--- src/rtl/pb_conditioner_pkg.sv ---
// Package: pb_conditioner_pkg
// Purpose: shared defaults and helper types for the stopwatch push-button
//          front end (pb_conditioner and its pb_debounce sub-module).
// Contents:
//   PB_TICK_DIV / PB_DEB_DEPTH / PB_LONG_TICKS - default parameter values
//                                                (100 MHz clock, 400 Hz sampling)
//   deb_act_e  - what a debounce sample tick does to the debounced level
//   deb_decide - maps the post-shift sample window to a deb_act_e
//   pb_evt_t   - one bit per event channel (start press, clear press, long clear)
package pb_conditioner_pkg;

    localparam int PB_TICK_DIV   = 32'd250000;
    localparam int PB_DEB_DEPTH  = 32'd4;
    localparam int PB_LONG_TICKS = 32'd400;

    typedef enum logic [1:0] {
        DEB_HOLD = 2'd0,
        DEB_SET  = 2'd1,
        DEB_CLR  = 2'd2
    } deb_act_e;

    typedef struct packed {
        logic start;
        logic clr;
        logic long_clr;
    } pb_evt_t;

    // A unanimous window moves the level; anything mixed leaves it alone.
    function automatic deb_act_e deb_decide(input logic all_ones, input logic all_zeros);
        deb_act_e act;
        if (all_ones) begin
            act = DEB_SET;
        end else if (all_zeros) begin
            act = DEB_CLR;
        end else begin
            act = DEB_HOLD;
        end
        return act;
    endfunction

endpackage

--- src/rtl/pb_debounce.sv ---
// Module: pb_debounce
// Purpose: one push-button channel: two-flop synchroniser, DEB_DEPTH-sample
//          shift register clocked by the shared sample tick, debounced level
//          and a registered single-cycle press (0->1) event.
// Ports:
//   clk   in  system clock
//   rst   in  asynchronous active-high reset
//   raw   in  raw button, asynchronous to clk (1 = pressed)
//   tick  in  shared debounce sample strobe
//   lvl   out debounced level (registered)
//   press out one-cycle pulse, one cycle after lvl rises (registered)
module pb_debounce
    import pb_conditioner_pkg::*;
#(
    parameter int DEB_DEPTH = PB_DEB_DEPTH
) (
    input  logic clk,
    input  logic rst,
    input  logic raw,
    input  logic tick,
    output logic lvl,
    output logic press
);

    logic                 sync1_r;
    logic                 sync2_r;
    logic [DEB_DEPTH-1:0] shreg_r;
    logic [DEB_DEPTH-1:0] shreg_nxt_s;
    deb_act_e             act_s;
    logic                 lvl_r;
    logic                 lvl_d_r;
    logic                 press_r;

    // Two-flop synchroniser; the only reader of the raw pin.
    always_ff @(posedge clk or posedge rst) begin
        if (rst) begin
            sync1_r <= 1'b0;
            sync2_r <= 1'b0;
        end else begin
            sync1_r <= raw;
            sync2_r <= sync1_r;
        end
    end

    // Post-shift window and the level decision it implies.
    always_comb begin
        shreg_nxt_s = {shreg_r[DEB_DEPTH-2:0], sync2_r};
        act_s       = deb_decide(&shreg_nxt_s, ~|shreg_nxt_s);
    end

    // Sample window and debounced level advance only on the sample tick.
    always_ff @(posedge clk or posedge rst) begin
        if (rst) begin
            shreg_r <= {DEB_DEPTH{1'b0}};
            lvl_r   <= 1'b0;
        end else if (tick) begin
            shreg_r <= shreg_nxt_s;
            case (act_s)
                DEB_SET: lvl_r <= 1'b1;
                DEB_CLR: lvl_r <= 1'b0;
                default: lvl_r <= lvl_r;
            endcase
        end else begin
            shreg_r <= shreg_r;
            lvl_r   <= lvl_r;
        end
    end

    // Rising-edge detector; releases deliberately produce nothing.
    always_ff @(posedge clk or posedge rst) begin
        if (rst) begin
            lvl_d_r <= 1'b0;
            press_r <= 1'b0;
        end else begin
            lvl_d_r <= lvl_r;
            press_r <= lvl_r & ~lvl_d_r;
        end
    end

    assign lvl   = lvl_r;
    assign press = press_r;

endmodule

--- src/rtl/pb_conditioner.sv ---
// Module: pb_conditioner
// Purpose: stopwatch push-button front end. Debounces start/stop and clear,
//          detects presses, detects a long hold of clear, and hands each event
//          to the consumer as a single pulse on a cycle where cons_en is high.
// Ports:
//   clk            in  system clock
//   rst            in  asynchronous active-high reset
//   pb_start_raw   in  raw start/stop button (1 = pressed)
//   pb_clr_raw     in  raw clear button (1 = pressed)
//   cons_en        in  consumer clock enable; pulses only appear while it is 1
//   start_pulse    out one cycle per start press, coincident with cons_en
//   clr_pulse      out one cycle per clear press, coincident with cons_en
//   long_clr_pulse out one cycle per clear hold of LONG_TICKS ticks
//   start_lvl      out debounced start level
//   clr_lvl        out debounced clear level
module pb_conditioner
    import pb_conditioner_pkg::*;
#(
    parameter int TICK_DIV   = PB_TICK_DIV,
    parameter int DEB_DEPTH  = PB_DEB_DEPTH,
    parameter int LONG_TICKS = PB_LONG_TICKS
) (
    input  logic clk,
    input  logic rst,
    input  logic pb_start_raw,
    input  logic pb_clr_raw,
    input  logic cons_en,
    output logic start_pulse,
    output logic clr_pulse,
    output logic long_clr_pulse,
    output logic start_lvl,
    output logic clr_lvl
);

    localparam int TW = (TICK_DIV > 1) ? $clog2(TICK_DIV) : 1;
    localparam int HW = $clog2(LONG_TICKS + 1);
    localparam logic [TW-1:0] TICK_LAST = TW'(TICK_DIV - 1);
    localparam logic [HW-1:0] HOLD_MAX  = HW'(LONG_TICKS);
    localparam logic [HW-1:0] HOLD_PRE  = HW'(LONG_TICKS - 1);

    logic [TW-1:0] tick_cnt_r;
    logic          tick_s;
    logic          start_lvl_s;
    logic          clr_lvl_s;
    logic          start_press_s;
    logic          clr_press_s;
    logic [HW-1:0] hold_r;
    logic          long_evt_r;
    pb_evt_t       evt_s;
    pb_evt_t       pend_r;
    pb_evt_t       pend_nxt_s;

    assign tick_s = (tick_cnt_r == TICK_LAST);

    // Shared sample-tick divider, wraps after TICK_DIV cycles.
    always_ff @(posedge clk or posedge rst) begin
        if (rst) begin
            tick_cnt_r <= {TW{1'b0}};
        end else if (tick_s) begin
            tick_cnt_r <= {TW{1'b0}};
        end else begin
            tick_cnt_r <= tick_cnt_r + TW'(1);
        end
    end

    pb_debounce #(
        .DEB_DEPTH (DEB_DEPTH)
    ) u_deb_start (
        .clk   (clk),
        .rst   (rst),
        .raw   (pb_start_raw),
        .tick  (tick_s),
        .lvl   (start_lvl_s),
        .press (start_press_s)
    );

    pb_debounce #(
        .DEB_DEPTH (DEB_DEPTH)
    ) u_deb_clr (
        .clk   (clk),
        .rst   (rst),
        .raw   (pb_clr_raw),
        .tick  (tick_s),
        .lvl   (clr_lvl_s),
        .press (clr_press_s)
    );

    // Hold counter: counts ticks seen with clear held, saturating so it
    // cannot wrap and re-fire during a very long hold.
    always_ff @(posedge clk or posedge rst) begin
        if (rst) begin
            hold_r <= {HW{1'b0}};
        end else if (!clr_lvl_s) begin
            hold_r <= {HW{1'b0}};
        end else if (tick_s && (hold_r != HOLD_MAX)) begin
            hold_r <= hold_r + HW'(1);
        end else begin
            hold_r <= hold_r;
        end
    end

    // Long-hold event on the single tick where the counter reaches its ceiling.
    always_ff @(posedge clk or posedge rst) begin
        if (rst) begin
            long_evt_r <= 1'b0;
        end else begin
            long_evt_r <= tick_s & clr_lvl_s & (hold_r == HOLD_PRE);
        end
    end

    // New events always win over a consume in the same cycle, so a press that
    // lands exactly as the previous one is taken is never lost.
    always_comb begin
        evt_s          = '0;
        evt_s.start    = start_press_s;
        evt_s.clr      = clr_press_s;
        evt_s.long_clr = long_evt_r;
        pend_nxt_s     = evt_s | (pend_r & ~{3{cons_en}});
    end

    // Pending-event register per channel.
    always_ff @(posedge clk or posedge rst) begin
        if (rst) begin
            pend_r <= '0;
        end else begin
            pend_r <= pend_nxt_s;
        end
    end

    // Pulses are gated by cons_en combinationally so they line up with the
    // consumer's enabled cycle rather than lagging it by one clock.
    assign start_pulse    = pend_r.start    & cons_en;
    assign clr_pulse      = pend_r.clr      & cons_en;
    assign long_clr_pulse = pend_r.long_clr & cons_en;
    assign start_lvl      = start_lvl_s;
    assign clr_lvl        = clr_lvl_s;

endmodule

--- config.mk ---
export PLATFORM = ihp-sg13g2
export DESIGN_NAME = pb_conditioner
export DESIGN_NICKNAME = d
export VERILOG_FILES = /design/src/rtl/pb_conditioner_pkg.sv /design/src/rtl/pb_debounce.sv /design/src/rtl/pb_conditioner.sv
export SDC_FILE = /design/constraint.sdc
export NUM_CORES = 1
export LEC_CHECK = 0
export BUFFER_PORTS_ARGS = -buffer_cell sg13g2_buf_2
export CAP_MARGIN = 20
export CORE_MARGIN = 24
export CORE_UTILIZATION = 25
export CTS_BUF_LIST = sg13g2_buf_16
export CTS_CLUSTER_SIZE = 7
export DETAILED_ROUTE_END_ITERATION = 10
export PLACE_DENSITY = 0.36
export SYNTH_ARGS = -nofsm -noshare
export SYNTH_HDL_FRONTEND = slang
export SYNTH_SLANG_ARGS = --single-unit
export TNS_END_PERCENT = 100
--- constraint.sdc ---
create_clock -name clk -period 4.7 [get_ports clk]
set_clock_uncertainty 0.2 [all_clocks]
set_input_delay 0.94 -clock clk [delete_from_list [all_inputs] [get_ports clk]]
set_output_delay 0.94 -clock clk [all_outputs]
set_load 0.05 [all_outputs]
==> flow_summary.toml, run 1 <==
[critical_path]
reg2reg_from = "tick_cnt_r[0]$_DFF_PP0_"
worst-path-buf-inv = 2
crit_chain = "buf_2, and2_1, buf_2"
reg2regPathDepth = 4
max_stage_delay_ns = 0.14
startpoint_type = "input pin"
r2r_slack_ns = 2.99
critPathTopFamily = "buffers and inverters"
critPathSlowestCell = "buf_2"
critPathCaptureType = "output port"
criticalPathCategory = "input pin to output port"
rr_endpoint = "u_deb_start.shreg_r[0]$_DFFE_PP0P_"
cp_common_cell = "buf_2"
crit_required_ns = 3.56
worst-path-max-fanout = 4
arrival_ns = 1.23

[timing]
worstMarginPinSlew_ns = 0.525
fmax_mhz = 421
maxSlewViolCount = 0
finalHoldViolCount = 0
fanout_violations = 0
layout_setup_ws_ns = 2.33
period_share_pct = 50.5
setup_viol = 0
relSlewSlack_pct = 79.0
final.setup.tns_ns = 0
finalCriticalPeriod_ns = 2.37
holdWs_ns = 0.0231
rsz0062_at_grt = "false"

[clock_tree]
numCtsBuffers = 9
path_clk_slew_ns = 0.02
clkSinkCount = 47
clockBufferDepth = 2
clk_latency_ns = 0.16
htree_levels = 3
cts_root_buf = "buf_16"
cts_tree = "done"
cts_setup_buffers = 0

[yosys]
seq_area_frac_synth_pct = 56.5
synth_seq_cells = 47
synth_top_area_share_pct = 56.5
synth.most_common_cell = "dfrbpq_1"
synth.distinct_cells = 30
synth_top_flop_cell = "dfrbpq_1"
syn-cell-area_mm2 = 0.00407
yosys.area.top_type = "dfrbpq_1"
synth_common_cells = "47 x dfrbpq_1, 24 x nor2_1, 15 x mux2_1"
ys_top_cells_by_area = "dfrbpq_1 57%, mux2_1 6.7%, nor2_1 4.3%"
syn_avg_cell_area_um2 = 19.6
syn_inst = 208
ys_warn_count = 1
syn_nets = 213

[final_layout]
syn2layout_area_growth_pct = 13.0
final_cell_area_mm2 = 0.00460
stdcell_count = 235
fin_util_pct = 29.0
nets = 241
nFillCells = 1072
drive_above_1_share_pct = 9.79
antenna_cells = 0

[job]
maxCapViolations = 0

[drt]
firstDrtPassIters = 4
wl_per_cell_um = 27.7
postRouteAntennaNets = 0
vias_per_cell = 6.57
vias = 1544
routed-wl-metal4_um = 16
metal2_length_um = 3510
wl_metal3_um = 2960
drtIter0Drc = 39
routed_wl_um = 6500
remaining_drc_errors = 0

[grt]
grt_pass1_vias = 1680
overflow = 0
grt_max_degree = 9
grt_pass1_wl_um = 10500
antenna_found_initial = 0
grt_use_total_pct = 3.06

[die]
initial_core_util_pct = 25.7
die_area_mm2 = 0.0309
num_rows = 33
tapCellCount = 0
die_h_um = 176
pin_count = 10
die_w_um = 176
core_area_mm2 = 0.0159

[min_path]
min_path_cells = 1
hold_path.class = "flip-flop to flip-flop"
min-delay-start = "u_deb_clr.lvl_d_r$_DFF_PP0_"
hold_end = "u_deb_clr.press$_DFF_PP0_"

[placement]
dp_cells = 223
gp_congestion = 0.476
dp_hpwl_um = 4630
place_area_mm2 = 0.00416
place.port_buffers = 9
dp_slack_ns = 2.32

[power_and_ir_drop]
powerDensity_mw_per_mm2 = 206
ir_drop_mv = 1.80
power.leakage_nw = 721
finalPower_mw = 0.947

[run_status]
status = "complete, no violations"
==> cells in the final DEF, fill, tap and decap left out <==
cell type,count
nor2b_2,2
nor2_1,24
xor2_1,4
nand2_1,11
nor4_2,2
and4_1,7
dlygate4sd3_1,2
a221oi_1,1
nor4_1,14
nor2b_1,3
a21o_1,5
a21oi_1,2
nand2b_1,2
nand4_1,12
nand3_1,9
mux2_1,15
xnor2_1,10
nor3_2,1
inv_1,11
buf_2,9
nor3_1,2
and3_1,3
buf_1,13
or4_1,1
o21ai_1,2
dfrbpq_1,47
and2_1,10
buf_16,9
or2_1,1
nand3b_1,1
==> where the power goes <==
part | switching [mW] | internal, mW | total (mW)
Combinational | 0.00599 | 0.00292 | 0.00893
Clock | 0.119 | 0.279 | 0.399
Sequential | 0.000446 | 0.539 | 0.540
==> flip-flops by register name, summed over array words and instances (netlist names) <==
register             cells
u_deb_start.shreg_r      3
u_deb_clr.shreg_r        3
pend_r                   3
u_deb_start.lvl          1
u_deb_clr.lvl            1
u_deb_clr.press          1
u_deb_start.sync1_r      1
tick_cnt_r              18
u_deb_clr.sync2_r        1
u_deb_start.sync2_r      1
u_deb_clr.lvl_d_r        1
hold_r                   9
long_evt_r               1
u_deb_clr.sync1_r        1
u_deb_start.press        1
u_deb_start.lvl_d_r      1
==> per-layer routing <==
layer | up-vias | part of all wire, % | track usage [%]
Metal1 | 836 | - | -
Metal2 | 688 | 54 | 7.24
Metal3 | 12 | 46 | 5.19
Metal4 | 8 | 0.25 | 0
Metal5 | - | 0.25 | 0
==> worst register-to-register path, stage delays in order, from the launching register on <==
cell	delay, ns
dfrbpq_1	0.23
nand4_1	0.40
nor3_2	0.31
buf_1	0.25
mux2_1	0.20
==> kinds of logic after synthesis <==
kind of cell	after synthesis	synth area share [%]
AO/OA/AOI/OAI	10	2.81
XOR/XNOR	14	4.99
buffers and inverters	17	3.61
flip-flops	47	56.5
multiplexers	15	6.68
AND/OR/NAND/NOR	105	25.4
==> how the worst max path moves through the flow <==
stage / from / to / slack [ns] / cells after the start
after global routing: cons_en / start_pulse / 2.30 / 3
after global placement: cons_en / start_pulse / 2.32 / 3
final: cons_en / clr_pulse / 2.33 / 3
after detailed placement: cons_en / start_pulse / 2.32 / 3
after floorplan: cons_en / clr_pulse / 2.41 / 1
after CTS: cons_en / start_pulse / 2.32 / 3
==> cell type report <==
| cell class | count | area (um2) | share of cell area (%) |
|---|---|---|---|
| Multi-Input combinational cell | 144 | 1620 | 35.3 |
| Sequential cell | 47 | 2300 | 50.0 |
| Clock inverter | 1 | 5.44 | 0.118 |
| Timing Repair Buffer | 24 | 209 | 4.53 |
| Inverter | 10 | 54.4 | 1.18 |
| Clock buffer | 9 | 408 | 8.87 |
==> what timing repair did <==
item	in CTS	in global routing
gates resized for setup	0	0
endpoints found under the hold margin	2	0
hold buffers	2	0
Power figures use the tool's default switching activity.
==> run 2: changes to the inputs <==
--- a/config.mk
+++ b/config.mk
@@ -12,7 +12,7 @@
 export CTS_BUF_LIST = sg13g2_buf_16
 export CTS_CLUSTER_SIZE = 7
 export DETAILED_ROUTE_END_ITERATION = 10
-export PLACE_DENSITY = 0.36
+export PLACE_DENSITY = 0.37
 export SYNTH_ARGS = -nofsm -noshare
 export SYNTH_HDL_FRONTEND = slang
 export SYNTH_SLANG_ARGS = --single-unit
==> constraint.sdc (replaced) <==
create_clock -name clk -period 2.1 [get_ports clk]
set_clock_uncertainty 0.2 [all_clocks]
set_input_delay 0.42 -clock clk [delete_from_list [all_inputs] [get_ports clk]]
set_output_delay 0.42 -clock clk [all_outputs]
set_load 0.05 [all_outputs]
==> run 2 against run 1 <==
  * Total power rose by 120%
  * Clock-buffer cell count did not move
  * Final area rose by 0.51%
  * Core utilization rose by 0.15 points
==> flow_summary.toml, run 2 (synthesized netlist as in run 1, its figures left out) <==
[critical_path]
path_depth = 4
crit_required_ns = 1.94
startpoint_type = "flip-flop"
critPathTopFamily = "simple AND/OR/NAND/NOR gates"
worst-path-max-fanout = 8
max_stage_delay_ns = 0.47
criticalPathCategory = "flip-flop to flip-flop"
critPathCaptureType = "flip-flop"
worst-path-buf-inv = 0
critPathSlowestCell = "nand4_1"
r2r_slack_ns = 0.48
crit_chain = "nor2b_2, nand4_1, nor4_1, mux2_1"
arrival_ns = 1.46
reg2regPathDepth = 4

[clock_tree]
path_clk_slew_ns = 0.02
cts_tree = "done"
htree_levels = 3
clockBufferDepth = 2
clk_latency_ns = 0.16
cts-resized-gates = 0
clkSinkCount = 47
cts_root_buf = "buf_16"
numCtsBuffers = 9

[timing]
period_share_pct = 77.0
setup_viol = 0
fmax_mhz = 618
rsz0062_at_grt = "false"
relSlewSlack_pct = 79.3
worstMarginPinSlew_ns = 0.519
finalCriticalPeriod_ns = 1.62
final.setup.tns_ns = 0
fanout_violations = 0
maxSlewViolCount = 0
finalHoldViolCount = 0

[final_layout]
final_common_cell = "dfrbpq_1"
drive_above_1_share_pct = 11.8
fin_util_pct = 29.2
nets = 243
syn2layout_area_growth_pct = 13.6
mostFrequentLayoutCells = "47 x dfrbpq_1, 24 x nor2_1, 15 x mux2_1"
final_cell_area_mm2 = 0.00463
largest_reg_flops = 18
reg_top3 = "tick_cnt_r (18), hold_r (9)"
antenna_cells = 0
largest_register = "tick_cnt_r"
nFillCells = 1065
stdcell_count = 237

[placement]
dp_cells = 225
place.port_buffers = 9
dp_hpwl_um = 4810
gp_congestion = 0.473
place_area_mm2 = 0.00418

[drt]
top_layer = "Metal4"
metal2_length_um = 3590
firstDrtPassIters = 4
vias_per_cell = 6.51
vias = 1542
routed_wl_um = 6720
routed-wl-metal4_um = 19
wl_per_cell_um = 28.4
drtIter0Drc = 79
postRouteAntennaNets = 0
remaining_drc_errors = 0
wl_metal3_um = 3110

[power_and_ir_drop]
ir_drop_mv = 3.61
powerDensity_mw_per_mm2 = 460
power.leakage_nw = 722
finalPower_mw = 2.13

[min_path]
hold_path.class = "flip-flop to flip-flop"
min_path_cells = 1

[grt]
grt_max_degree = 9
antenna_found_initial = 0
grt_pass1_wl_um = 10800
grt_pass1_vias = 1650
grt_use_total_pct = 3.15
overflow = 0

[die]
pin_count = 10
die_h_um = 176
die_w_um = 176
core_area_mm2 = 0.0159
num_rows = 33
die_area_mm2 = 0.0309
tapCellCount = 0
initial_core_util_pct = 25.7

[job]
maxCapViolations = 0

[run_status]
status = "complete, no violations"
-- run 2: changes by cell type in the layout (fill, tap and decap cells not counted), sizes merged --
cell  delta
buf      +2
-- run 2: cell type report --
type                            instances  area, um2  area share [%]
Clock buffer                            9        408            8.82
Inverter                               10       54.4            1.18
Timing Repair Buffer                   26        232            5.02
Sequential cell                        47       2300            49.8
Clock inverter                          1       5.44           0.118
Multi-Input combinational cell        144       1620            35.1
-- run 2: final timing paths --
check                                                    from                                  to
worst max-delay path                 tick_cnt_r[12]$_DFF_PP0_               hold_r[7]$_DFFE_PP0P_
worst min-delay path            u_deb_start.lvl_d_r$_DFF_PP0_         u_deb_start.press$_DFF_PP0_
worst max register to register       tick_cnt_r[12]$_DFF_PP0_               hold_r[7]$_DFFE_PP0P_
worst min register to register  u_deb_start.lvl_d_r$_DFF_PP0_         u_deb_start.press$_DFF_PP0_
max in group asynchronous                                 rst             tick_cnt_r[7]$_DFF_PP0_
min in group asynchronous                                 rst  u_deb_start.shreg_r[2]$_DFFE_PP0P_
-- run 2: repair_timing --
item | 4_1_cts | 5_1_grt
hold buffers | 2 | 0
hold endpoints to repair | 2 | 0
setup buffers | 0 | 0
-- run 2: stage by stage --
step                      hold slack [ns]  setup WS, ns
after floorplan                   -0.0164         0.451
after global placement            -0.0157         0.467
after detailed placement          -0.0158         0.467
after CTS                          0.0287         0.477
after global routing               0.0324         0.401
final                              0.0253         0.483
-- run 2: report_power, final --
group	total (mW)	internal, mW	switching (mW)
Combinational	0.0216	0.00741	0.0142
Clock	0.900	0.624	0.276
Sequential	1.21	1.21	0.000913
-- run 2: layer usage --
layer	vias up	global-route usage [%]
Metal3	7	5.04
Metal5	-	0
Metal1	834	-
Metal2	701	7.90
Metal4	0	0
==> run 3: changes to the inputs <==
--- a/config.mk
+++ b/config.mk
@@ -12,7 +12,7 @@
 export CTS_BUF_LIST = sg13g2_buf_16
 export CTS_CLUSTER_SIZE = 7
 export DETAILED_ROUTE_END_ITERATION = 10
-export PLACE_DENSITY = 0.37
+export PLACE_DENSITY = 0.36
 export SYNTH_ARGS = -nofsm -noshare
 export SYNTH_HDL_FRONTEND = slang
 export SYNTH_SLANG_ARGS = --single-unit
==> constraint.sdc (replaced) <==
create_clock -name clk -period 1.68 [get_ports clk]
set_clock_uncertainty 0.2 [all_clocks]
set_input_delay 0.336 -clock clk [delete_from_list [all_inputs] [get_ports clk]]
set_output_delay 0.336 -clock clk [all_outputs]
set_load 0.05 [all_outputs]
==> run 3 against run 2 <==
  * Final cell count is 3.4% higher
  * Die area stayed put
  * Global-route usage is 0.086 points lower
  * Via count is 2.2% higher
  * Core utilization is 0.40 points higher
  * Clock power is 24% higher
  * Largest cell class unchanged
  * Combinational power is 31% higher
  * Hold slack worse by 0.0012 ns
  * Non-clock buffer count is 8 higher
  * Register-to-register slack worse by 0.30 ns
==> flow_summary.toml, run 3 (synthesized netlist as in run 1, its figures left out) <==
[final_layout]
reg_top3 = "tick_cnt_r (18), hold_r (9)"
final_common_cell = "dfrbpq_1"
final_cell_area_mm2 = 0.00469
largest_register = "tick_cnt_r"
mostFrequentLayoutCells = "47 x dfrbpq_1, 24 x nor2_1, 18 x buf_1"
nets = 251
syn2layout_area_growth_pct = 15.1
drive_above_1_share_pct = 11.4
stdcell_count = 245
antenna_cells = 0
largest_reg_flops = 18

[critical_path]
worst-path-max-fanout = 8
critPathSlowestCell = "dfrbpq_1"
startpoint_type = "flip-flop"
crit_chain = "nor2b_2, nand4_1, nor3_2, buf_1, buf_1, nor2_1"
critPathTopFamily = "simple AND/OR/NAND/NOR gates"
criticalPathCategory = "flip-flop to flip-flop"
cp_common_cell = "buf_1"
worst-path-buf-inv = 2
max_stage_delay_ns = 0.24
critPathCaptureType = "flip-flop"
crit_required_ns = 1.52
arrival_ns = 1.34

[power_and_ir_drop]
finalPower_mw = 2.65
swShare_pct = 13.4
powerDensity_mw_per_mm2 = 566
p_int_mw = 2.30
ir_drop_mv = 5.26
seq_power_share_pct = 56.9
p_switching_mw = 0.354
comb_power_share_pct = 1.1
power.leakage_nw = 721
clkPwrFrac_pct = 42.0

[timing]
final.setup.tns_ns = 0
period_share_pct = 89.0
fanout_violations = 0
finalHoldViolCount = 0
relSlewSlack_pct = 88.6
fmax_mhz = 668
setup_viol = 0
rsz0062_at_grt = "false"
worstMarginPinSlew_ns = 0.287
maxSlewViolCount = 0
finalCriticalPeriod_ns = 1.50

[clock_tree]
cts_root_buf = "buf_16"
cts_tree = "done"
numCtsBuffers = 9
htree_levels = 3
path_clk_slew_ns = 0.02
cts-resized-gates = 0
clk_latency_ns = 0.16
clkSinkCount = 47
clockBufferDepth = 2

[grt]
overflow = 0
antenna_found_initial = 0
grt_max_degree = 9
grt_pass1_vias = 1632
grt_pass1_wl_um = 10500
grt_use_total_pct = 3.07

[die]
pin_count = 10
core_area_mm2 = 0.0159
die_area_mm2 = 0.0309
num_rows = 33
tapCellCount = 0
die_w_um = 176
initial_core_util_pct = 25.7
die_h_um = 176

[placement]
gp_congestion = 0.474
place.port_buffers = 9
dp_hpwl_um = 4890
place_area_mm2 = 0.00424
dp_cells = 233

[drt]
remaining_drc_errors = 0
drtIter0Drc = 60
firstDrtPassIters = 4
wl_per_cell_um = 26.9
routed_wl_um = 6580
vias = 1576
vias_per_cell = 6.43
postRouteAntennaNets = 0

[min_path]
hold_path.class = "flip-flop to flip-flop"

[job]
maxCapViolations = 0

[run_status]
status = "complete, no violations"
-- run 3: cell types whose count changed in the layout (fill, tap and decap cells not counted) --
cell	before	now
buf_4	0	1
buf_2	14	13
buf_1	10	18
-- run 3: worst register-to-register path: stages, from the launching register on --
cell and delay, ns:
dfrbpq_1 0.24, nor2b_2 0.15, nand4_1 0.20, nor3_2 0.12
buf_1 0.23, buf_1 0.18, nor2_1 0.06
-- run 3: cell type report --
class / instances / area (um2)
fillers: 1053 / 11200
flip-flops and latches: 47 / 2300
multi-input cells: 144 / 1620
clock buffers: 9 / 408
repair buffers: 34 / 296
inverters: 10 / 54.4
clock inverters: 1 / 5.44
-- run 3: worst paths after layout --
kind	start	endpoint	slack, ns	cells past startpoint
min in group asynchronous	rst	pend_r[2]$_DFF_PP0_	0.32	2
worst max-delay path	tick_cnt_r[7]$_DFF_PP0_	tick_cnt_r[15]$_DFF_PP0_	0.18	6
max in group asynchronous	rst	u_deb_start.lvl$_DFFE_PP0P_	0.61	4
worst min register to register	u_deb_clr.lvl_d_r$_DFF_PP0_	u_deb_clr.press$_DFF_PP0_	0.02	1
worst min-delay path	u_deb_clr.lvl_d_r$_DFF_PP0_	u_deb_clr.press$_DFF_PP0_	0.02	1
worst max register to register	tick_cnt_r[7]$_DFF_PP0_	tick_cnt_r[15]$_DFF_PP0_	0.18	6
-- run 3: power by group through the flow --
stage	logic, mW	registers, mW	clock network, mW
detailed placement	0.0269	1.52	0
global placement	0.0273	1.52	0
global route	0.0318	1.51	1.19
CTS	0.0298	1.51	1.14
floorplan	0.0118	1.52	0
finish	0.0284	1.51	1.12
-- run 3: per-layer routing --
layer   part of all wire (%)  vias up  wire, um  GRT usage (%)
Metal1                     -      853         -              -
Metal4                  0.12        0         8              0
Metal5                     0        -         0              0
Metal2                    54      715      3530           7.15
Metal3                    46        8      3040           5.31
-- run 3: through the flow --
| step | utilization (%) | hold WS [ns] | setup WS [ns] |
|---|---|---|---|
| 2_1_floorplan | - | -0.0164 | 0.115 |
| 3_3_place_gp | 26.7 | -0.0157 | 0.0925 |
| 3_5_place_dp | 26.7 | -0.0158 | 0.170 |
| 4_1_cts | 29.6 | 0.0270 | 0.151 |
| 5_1_grt | 29.6 | 0.0303 | 0.0199 |
| 6_report | 29.6 | 0.0241 | 0.184 |
-- run 3: what timing repair did --
action	CTS	global route
setup buffers	0	0
endpoints found under the hold margin	2	0
hold buffers	2	0
